$ cat src/rtl/clk_gate_ctrl_pkg.sv
// rtl/clk_gate_ctrl_pkg.sv - shared types and constants for the clock-gate controller
package clk_gate_ctrl_pkg;

    typedef enum logic [1:0] {
        ST_OFF   = 2'd0,
        ST_WAKE  = 2'd1,
        ST_ON    = 2'd2,
        ST_DRAIN = 2'd3
    } cg_state_e;

    localparam int SYNC_LAT_DEFAULT = 3;

endpackage

$ cat src/rtl/clk_gate_ctrl_ch.sv
// rtl/clk_gate_ctrl_ch.sv - one clock domain's gate FSM with idle counter
module clk_gate_ctrl_ch
    import clk_gate_ctrl_pkg::*;
#(
    parameter int IDLE_CNT_W = 8,
    parameter int SYNC_LAT   = SYNC_LAT_DEFAULT
) (
    input  logic                  clk_i,
    input  logic                  rst_i,
    input  logic                  force_on_i,
    input  logic                  auto_en_i,
    input  logic                  wake_req_i,
    input  logic                  idle_i,
    input  logic [IDLE_CNT_W-1:0] idle_thresh_i,
    output logic                  gate_en_o,
    output logic                  active_o,
    output logic                  off_o
);

    localparam logic [3:0]            LAT_M1  = 4'(SYNC_LAT - 1);
    localparam logic [IDLE_CNT_W-1:0] CNT_ONE = IDLE_CNT_W'(1);

    cg_state_e             state;
    logic [3:0]            lat_cnt;
    logic [IDLE_CNT_W-1:0] idle_cnt;
    logic                  wake;
    logic                  qualify;
    logic [IDLE_CNT_W-1:0] thresh_m1;

    always_comb begin
        wake      = force_on_i | wake_req_i;
        qualify   = auto_en_i & idle_i & ~force_on_i & ~wake_req_i & (idle_thresh_i != '0);
        thresh_m1 = idle_thresh_i - CNT_ONE;
    end

    // Outputs follow the registered state one cycle later, so the gate
    // enable rises the edge after WAKE is entered.
    always_ff @(posedge clk_i) begin
        if (rst_i) begin
            state     <= ST_OFF;
            lat_cnt   <= '0;
            idle_cnt  <= '0;
            gate_en_o <= 1'b0;
            active_o  <= 1'b0;
            off_o     <= 1'b1;
        end else begin
            gate_en_o <= (state == ST_WAKE) || (state == ST_ON);
            active_o  <= (state == ST_ON);
            off_o     <= (state == ST_OFF);
            case (state)
                ST_OFF: begin
                    if (wake) begin
                        state   <= ST_WAKE;
                        lat_cnt <= LAT_M1;
                    end
                end
                ST_WAKE: begin
                    if (lat_cnt == 4'd0) state <= ST_ON;
                    else                 lat_cnt <= lat_cnt - 4'd1;
                end
                ST_ON: begin
                    if (!qualify) begin
                        idle_cnt <= '0;
                    end else if (idle_cnt == thresh_m1) begin
                        state    <= ST_DRAIN;
                        idle_cnt <= '0;
                        lat_cnt  <= LAT_M1;
                    end else if (idle_cnt != '1) begin
                        // Saturate: a lowered threshold must not let the count wrap.
                        idle_cnt <= idle_cnt + CNT_ONE;
                    end
                end
                ST_DRAIN: begin
                    if (lat_cnt == 4'd0) state <= ST_OFF;
                    else                 lat_cnt <= lat_cnt - 4'd1;
                end
                default: state <= ST_OFF;
            endcase
        end
    end

endmodule

$ cat src/rtl/clk_gate_ctrl.sv
// rtl/clk_gate_ctrl.sv - array of per-domain clock-gate FSMs plus all-off flag
module clk_gate_ctrl
    import clk_gate_ctrl_pkg::*;
#(
    parameter int NUM_DOMAINS = 4,
    parameter int IDLE_CNT_W  = 8,
    parameter int SYNC_LAT    = SYNC_LAT_DEFAULT
) (
    input  logic                   clk_i,
    input  logic                   rst_i,
    input  logic [NUM_DOMAINS-1:0] force_on_i,
    input  logic [NUM_DOMAINS-1:0] auto_en_i,
    input  logic [NUM_DOMAINS-1:0] wake_req_i,
    input  logic [NUM_DOMAINS-1:0] idle_i,
    input  logic [IDLE_CNT_W-1:0]  idle_thresh_i,
    output logic [NUM_DOMAINS-1:0] gate_en_o,
    output logic [NUM_DOMAINS-1:0] active_o,
    output logic                   all_off_o
);

    logic [NUM_DOMAINS-1:0] ch_off;

    for (genvar d = 0; d < NUM_DOMAINS; d++) begin : g_ch
        clk_gate_ctrl_ch #(
            .IDLE_CNT_W (IDLE_CNT_W),
            .SYNC_LAT   (SYNC_LAT)
        ) u_ch (
            .clk_i         (clk_i),
            .rst_i         (rst_i),
            .force_on_i    (force_on_i[d]),
            .auto_en_i     (auto_en_i[d]),
            .wake_req_i    (wake_req_i[d]),
            .idle_i        (idle_i[d]),
            .idle_thresh_i (idle_thresh_i),
            .gate_en_o     (gate_en_o[d]),
            .active_o      (active_o[d]),
            .off_o         (ch_off[d])
        );
    end

    always_ff @(posedge clk_i) begin
        if (rst_i) all_off_o <= 1'b1;
        else       all_off_o <= &ch_off;
    end

endmodule

$ cat config.mk
export PLATFORM = asap7
export DESIGN_NAME = clk_gate_ctrl
export DESIGN_NICKNAME = d
export VERILOG_FILES = /design/src/rtl/clk_gate_ctrl_pkg.sv /design/src/rtl/clk_gate_ctrl_ch.sv /design/src/rtl/clk_gate_ctrl.sv
export SDC_FILE = /design/constraint.sdc
export NUM_CORES = 1
export LEC_CHECK = 0
export BUFFER_PORTS_ARGS = -buffer_cell BUFx4_ASAP7_75t_R
export CAP_MARGIN = 15
export CORE_AREA = 0.5 0.5 15.7 15.9
export CORNER = TC
export CTS_CLUSTER_DIAMETER = 5
export CTS_CLUSTER_SIZE = 30
export DETAILED_ROUTE_END_ITERATION = 16
export DIE_AREA = 0 0 16.2 16.4
export GPL_ROUTABILITY_DRIVEN = 0
export PLACE_DENSITY = 0.41
export SYNTH_ARGS = -nofsm -noshare
export SYNTH_HDL_FRONTEND = slang
export SYNTH_SLANG_ARGS = --single-unit
export TNS_END_PERCENT = 100
$ cat constraint.sdc
# times in ps, capacitances in fF
create_clock -name clk_i -period 1150 [get_ports clk_i]
set_input_delay 230 -clock clk_i [delete_from_list [all_inputs] [get_ports clk_i]]
set_output_delay 230 -clock clk_i [all_outputs]
set_load 10 [all_outputs]
==> results.py, run 1 <==
metrics = {
    "cts": {
        "cts_root_buf": "BUFx4",
        "cts_setup_buffers": 0,
        "cts_buffers": 9,
        "cts-htree-levels": 3,
        "clock_sinks": 69,
        "cts_hold_buf": 0,
        "clkTransAtPathRegs_ps": 25,
        "ctsLongestPathBuffers": 2,
        "cts_tree": "built",
        "insertion_delay_ps": 64,
        "ctsResizeCount": 0,
    },
    "power_and_ir_drop": {
        "ir_worst_vdd_mv": 0.957,
        "power_density_nw_per_um2": 4300,
        "swShare_pct": 35.7,
        "power_leakage_uw": 0.0597,
        "p_clk_share_pct": 21.1,
        "p_seq_share_pct": 39.2,
        "p_switching_uw": 108,
        "p_comb_share_pct": 39.7,
        "p_int_uw": 194,
    },
    "placement": {
        "dp_hpwl_um": 936,
        "dpl_worst_slack_ps": 545,
        "placed_area_um2": 68.0,
        "dp.cells": 624,
        "port_buffers": 34,
    },
    "setup_path": {
        "crit_chain": "BUFx4 > OR4x1 > OA211x2 > AO21x1 > OR4x1 > OR4x1 > XOR2x2 > AND2x2",
        "crit_type": "in2reg",
        "cpPeakStageDelay_ps": 83,
        "r2r_slack_ps": 778,
        "worstPathMaxFanout": 14,
        "cpLargestDelayFamily": "simple AND/OR/NAND/NOR gates",
        "start_kind": "primary input",
        "worst_ep_arrival_time_ps": 585,
        "slowest_stage": "OR4x1",
        "critical_path.most_common_cell": "OR4x1",
        "crit_required_ps": 1202,
        "crit_path_end_kind": "flop",
        "crit_buf_inv": 1,
    },
    "detailed_routing": {
        "dr_wl_m3_um": 573,
        "wl_m2_um": 583,
        "ant_nets": 0,
        "wirelength_mm": 1.25,
        "drt_iter0_drc": 63,
        "wl_m4_um": 64,
        "first_pass_iters": 2,
        "wl_per_cell_um": 1.95,
        "viasPerCell": 6.66,
        "drc": 0,
        "vias": 4253,
    },
    "sta": {
        "slew_viol_final": 0,
        "slew_headroom_pct": 62.5,
        "finalCritPeriodShare_pct": 46.4,
        "setup_viol": 0,
        "fmax_mhz": 1880,
        "tns_ps": 0,
        "hold_viol": 0,
        "worst_pin_slew_ps": 120,
        "finalWorstSetupSlack_ps": 617,
        "finalCriticalPeriod_ps": 533,
        "rsz0062_at_grt": "false",
        "skew_ps": 3.69,
    },
    "cells_and_area": {
        "fillers": 1075,
        "final_util_pct": 30.7,
        "fin_area_um2": 70.3,
        "areaGrowthSynthToFinish_pct": 10.5,
        "stdcell_count": 639,
        "insertedDiodeCount": 0,
        "layout-drive-gt1-share_pct": 33.6,
        "final_nets": 549,
    },
    "floorplan": {
        "initial_core_util_pct": 27.8,
        "fp-row-count": 56,
        "design.core.area_um2": 229,
        "die-width_um": 16.2,
        "die_h_um": 16.4,
        "die-area_um2": 266,
        "pin_count": 35,
    },
    "synthesis": {
        "ys_top_cells_by_area": "DFFHQNx1 32%, XNOR2x2 7.3%, AND3x1 5.4%, XOR2x2 4.3%, AND2x2 4.1%",
        "syn_inst": 507,
        "syn_area_um2": 63.6,
        "synth_seq_area_share_pct": 31.6,
        "ys.flop_type": "DFFHQNx1",
        "synth_common_cells": "69 x DFFHQNx1, 48 x INVx1, 39 x AND3x1",
        "yosys.area.top_type": "DFFHQNx1",
        "syn-num-nets": 533,
        "ys_types": 33,
        "synth_top_area_share_pct": 31.6,
        "synth.avg_cell_area_um2": 0.125,
        "yosysMostFrequentCell": "DFFHQNx1",
        "synth-warning-count": 1,
        "ys_seq_elements": 69,
        "async_flop_share_pct": 0,
    },
    "global_route": {
        "grt_pass1_wl_mm": 2.00,
        "grt_start_max_net_pins": 29,
        "grt-ovfl-total": 0,
        "grtUsageTotal_pct": 5.95,
        "grt_pass1_vias": 4036,
    },
    "hold_path": {
        "hold_class": "reg2reg",
    },
    "flow_run": {
        "max-cap-violations": 0,
    },
    "outcome": {
        "status": "finished clean",
    },
}
-- worst reg2reg max path, delay by kind of cell (launching register included) --
kind | cells | stage delay, ps
simple gates | 4 | 176
compound gates | 3 | 101
flops | 1 | 82
-- flip-flops by register name, summed over array words and instances (netlist names) --
| signal | cells |
|---|---|
| g_ch.u_ch.active_o | 4 |
| g_ch.u_ch.lat_cnt | 16 |
| all_off_o | 1 |
| g_ch.u_ch.gate_en_o | 4 |
| g_ch.u_ch.idle_cnt | 32 |
| g_ch.u_ch.off_o | 4 |
| g_ch.u_ch.state | 8 |
-- metrics by stage --
step	power, uW	hold WS (ps)
2_1_floorplan	227	51.6
3_3_place_gp	242	54.1
3_5_place_dp	242	54.4
4_1_cts	304	55.0
5_1_grt	313	58.1
6_report	302	54.0
-- cell type report --
class,count,area (um^2),area share [%]
repair buffers,35,3.56,5.06
clock inverters,3,0.248,0.353
flip-flops and latches,69,20.1,28.6
well taps,112,3.27,4.65
multi-input cells,360,39.0,55.5
inverters,48,2.10,2.99
clock buffers,12,2.00,2.84
-- cell usage in the layout, fill, tap and decap left out, types with 16 or more instances in the layout --
| cell | netlist | final |
|---|---|---|
| AO21x1 | 23 | 23 |
| AND3x1 | 39 | 39 |
| OA21x2 | 18 | 18 |
| OR3x1 | 29 | 29 |
| OR4x1 | 22 | 22 |
| AND2x2 | 30 | 30 |
| DFFHQNx1 | 69 | 69 |
| OAI21x1 | 16 | 16 |
| BUFx4 | 0 | 43 |
| NOR2x1 | 28 | 28 |
| NAND2x1 | 27 | 27 |
| INVx1 | 48 | 48 |
| AOI21x1 | 16 | 16 |
| XOR2x2 | 17 | 17 |
| XNOR2x2 | 29 | 29 |
-- final timing paths --
path | start | to | depth (start not counted)
worst max register to register | g_ch[3].u_ch.idle_cnt[0] | g_ch[3].u_ch.idle_cnt[6] | 7
worst min-delay path | g_ch[0].u_ch.lat_cnt[3] | g_ch[0].u_ch.lat_cnt[3] | 1
worst max-delay path | idle_thresh_i[1] | g_ch[2].u_ch.idle_cnt[6] | 8
worst min register to register | g_ch[0].u_ch.lat_cnt[3] | g_ch[0].u_ch.lat_cnt[3] | 1
-- kinds of logic (layout without fill, tap and decap cells) --
group / after synthesis / in the layout / synth area share (%)
xor gates and xnor gates: 46 / 46 / 11.6
buffers and inverters: 78 / 98 / 7.04
and+or+nand+nor: 212 / 212 / 31.1
DFF: 69 / 69 / 31.6
AOI/OAI and AO/OA: 102 / 102 / 18.6
-- power groups by stage --
| stage | combinational [uW] | sequential (uW) | clock, uW |
|---|---|---|---|
| after floorplan | 112 | 115 | 0 |
| after CTS | 120 | 118 | 65.2 |
| final | 120 | 118 | 63.7 |
| after global placement | 120 | 122 | 0 |
| after global routing | 126 | 120 | 67.4 |
| after detailed placement | 120 | 122 | 0 |
-- layer usage --
metal | vias up | share of wire [%] | track usage (%)
M3 | 127 | 46 | 10.9
M5 | 0 | 1.9 | 1.63
M6 | 0 | 0 | 0
M1 | 1771 | - | -
M2 | 2330 | 47 | 14.7
M7 | - | 0 | 0
M4 | 25 | 5.1 | 1.83
No activity file was read; power rests on OpenSTA's default activity.
==> run 2: changes to the inputs <==
--- a/config.mk
+++ b/config.mk
@@ -14,7 +14,7 @@
 export DETAILED_ROUTE_END_ITERATION = 16
 export DIE_AREA = 0 0 16.2 16.4
 export GPL_ROUTABILITY_DRIVEN = 0
-export PLACE_DENSITY = 0.41
+export PLACE_DENSITY = 0.42
 export SYNTH_ARGS = -nofsm -noshare
 export SYNTH_HDL_FRONTEND = slang
 export SYNTH_SLANG_ARGS = --single-unit
==> constraint.sdc (replaced) <==
# times in ps, capacitances in fF
create_clock -name clk_i -period 430 [get_ports clk_i]
set_input_delay 86 -clock clk_i [delete_from_list [all_inputs] [get_ports clk_i]]
set_output_delay 86 -clock clk_i [all_outputs]
set_load 10 [all_outputs]
==> run 2 against run 1 <==
Setup slack got worse by 550 ps. Non-clock buffer count rose by 10. First-iteration DRC count rose by 27%. Utilization rose by 0.56 points. Routed wire length rose by 0.80%. Largest cell class unchanged.
==> results.py, run 2 (synthesis results as in run 1) <==
metrics = {
    "outcome": {
        "status": "finished clean",
    },
    "power_and_ir_drop": {
        "power_density_nw_per_um2": 11700,
        "swShare_pct": 34.7,
        "ir_worst_vdd_mv": 3.12,
        "power_leakage_uw": 0.0621,
        "p_seq_share_pct": 37.9,
        "p_comb_share_pct": 38.8,
        "p_clk_share_pct": 23.4,
        "p_int_uw": 545,
        "p_switching_uw": 290,
    },
    "sta": {
        "slew_headroom_pct": 70.5,
        "setup_viol": 0,
        "finalCriticalPeriod_ps": 367,
        "tns_ps": 0,
        "fmax_mhz": 2730,
        "finalCritPeriodShare_pct": 85.3,
        "worst_pin_slew_ps": 94.5,
        "skew_ps": 4.50,
        "rsz0062_at_grt": "false",
        "slew_viol_final": 0,
        "hold_viol": 0,
    },
    "cts": {
        "cts_hold_buf": 0,
        "cts_root_buf": "BUFx4",
        "cts_setup_buffers": 0,
        "cts-htree-levels": 3,
        "ctsResizeCount": 0,
        "cts_tree": "built",
        "insertion_delay_ps": 64,
        "ctsLongestPathBuffers": 2,
        "clock_sinks": 69,
        "cts_buffers": 9,
        "clkTransAtPathRegs_ps": 25,
    },
    "setup_path": {
        "rr_endpoint": "g_ch[3].u_ch.idle_cnt[6]",
        "critical_path.most_common_cell": "OR3x1",
        "crit_chain": "OR4x1 > OR3x1 > OR3x1 > OAI21x1 > NAND2x1 > OA211x2 > AOI21x1",
        "cpLargestDelayFamily": "simple AND/OR/NAND/NOR gates",
        "crit_buf_inv": 0,
        "crit_path_end": "g_ch[3].u_ch.idle_cnt[6]",
        "slowest_stage": "DFFHQNx1",
        "crit_type": "reg2reg",
        "crit_required_ps": 480,
        "worst_ep_arrival_time_ps": 417,
        "start_kind": "flop",
        "r2r_slack_ps": 63,
        "r2r_cells": 7,
        "cpPeakStageDelay_ps": 74,
        "r2r_start": "g_ch[3].u_ch.idle_cnt[3]",
        "crit_path_end_kind": "flop",
        "cp-startpoint": "g_ch[3].u_ch.idle_cnt[3]",
        "worstPathMaxFanout": 8,
        "crit_cells": 7,
    },
    "cells_and_area": {
        "fillers": 1094,
        "final_nets": 559,
        "top_regs": "g_ch.u_ch.idle_cnt x32, g_ch.u_ch.lat_cnt x16, g_ch.u_ch.state x8",
        "stdcell_count": 650,
        "final_common_cell": "DFFHQNx1",
        "multiInputGateArea_um2": 39.0,
        "insertedDiodeCount": 0,
        "layout-drive-gt1-share_pct": 34.9,
        "fin_area_um2": 71.6,
        "areaGrowthSynthToFinish_pct": 12.5,
        "final_cell_mix": "69 x DFFHQNx1, 48 x INVx1, 43 x BUFx4",
        "seqCellArea_um2": 20.1,
        "largest_reg_flops": 32,
        "largest_register": "g_ch.u_ch.idle_cnt",
    },
    "detailed_routing": {
        "wl_m4_um": 54,
        "first_pass_iters": 3,
        "wl_per_cell_um": 1.93,
        "vias": 4272,
        "drt_iter0_drc": 80,
        "dr_wl_m3_um": 586,
        "wl_m2_um": 589,
        "top_layer_used": "M5",
        "drc": 0,
        "ant_nets": 0,
        "wirelength_mm": 1.26,
        "viasPerCell": 6.57,
    },
    "placement": {
        "placed_area_um2": 68.9,
        "port_buffers": 34,
        "dp_hpwl_um": 970,
        "dp.cells": 634,
    },
    "hold_path": {
        "hold_class": "reg2reg",
    },
    "floorplan": {
        "initial_core_util_pct": 27.8,
        "design.core.area_um2": 229,
        "die_h_um": 16.4,
        "pin_count": 35,
        "fp-row-count": 56,
        "die-area_um2": 266,
        "die-width_um": 16.2,
    },
    "global_route": {
        "grtUsageTotal_pct": 5.97,
        "grt_start_max_net_pins": 25,
        "grt_pass1_vias": 4019,
        "grt-ovfl-total": 0,
        "grt_pass1_wl_mm": 2.00,
    },
    "flow_run": {
        "max-cap-violations": 0,
    },
}
==> run 2: cell types whose count changed in the layout (fill, tap and decap cells not counted) <==
cell,previous run,this run
BUFx24,2,3
BUFx3,1,11
INVx5,1,0
BUFx2,0,1
==> run 2: worst min-delay path by stage <==
stage / startpoint / to / slack [ps] / depth (start not counted)
finish: g_ch[0].u_ch.lat_cnt[3] / g_ch[0].u_ch.lat_cnt[3] / 54 / 1
floorplan: g_ch[0].u_ch.lat_cnt[3] / g_ch[0].u_ch.lat_cnt[3] / 52 / 1
detailed placement: g_ch[0].u_ch.lat_cnt[3] / g_ch[0].u_ch.lat_cnt[3] / 53 / 1
global placement: g_ch[0].u_ch.lat_cnt[3] / g_ch[0].u_ch.lat_cnt[3] / 53 / 1
CTS: g_ch[0].u_ch.lat_cnt[3] / g_ch[0].u_ch.lat_cnt[3] / 53 / 1
global route: g_ch[0].u_ch.lat_cnt[3] / g_ch[0].u_ch.lat_cnt[3] / 55 / 1
==> run 2: stage by stage <==
stage	util, %	setup slack, ps	power, uW	hold WS, ps
3_3_place_gp	30.1	21.5	650	53.2
5_1_grt	31.3	53.4	865	54.7
4_1_cts	31.3	67.5	841	53.4
6_report	31.3	63.0	835	53.5
3_5_place_dp	30.1	17.8	650	53.5
2_1_floorplan	-	36.2	608	51.6
==> run 2: layout make-up <==
cell class,instances,area share (%)
clock buffer,14,3.50
clock inverter,2,0.204
inverter,48,2.93
multi-input combinational,360,54.5
sequential,69,28.1
tap,112,4.56
timing repair buffer,45,6.19
==> run 2: per-layer routing <==
metal / track usage (%) / up-vias
M5: 1.80 / 0
M6: 0 / 0
M1: - / 1792
M2: 14.7 / 2334
M7: 0 / -
M4: 1.26 / 27
M3: 11.4 / 119
==> run 2: power groups by stage <==
stage / Combinational [uW] / Clock, uW / Sequential (uW)
floorplan: 300 / 0 / 308
CTS: 325 / 199 / 317
global placement: 324 / 0 / 326
finish: 324 / 195 / 316
global route: 340 / 204 / 321
detailed placement: 324 / 0 / 326
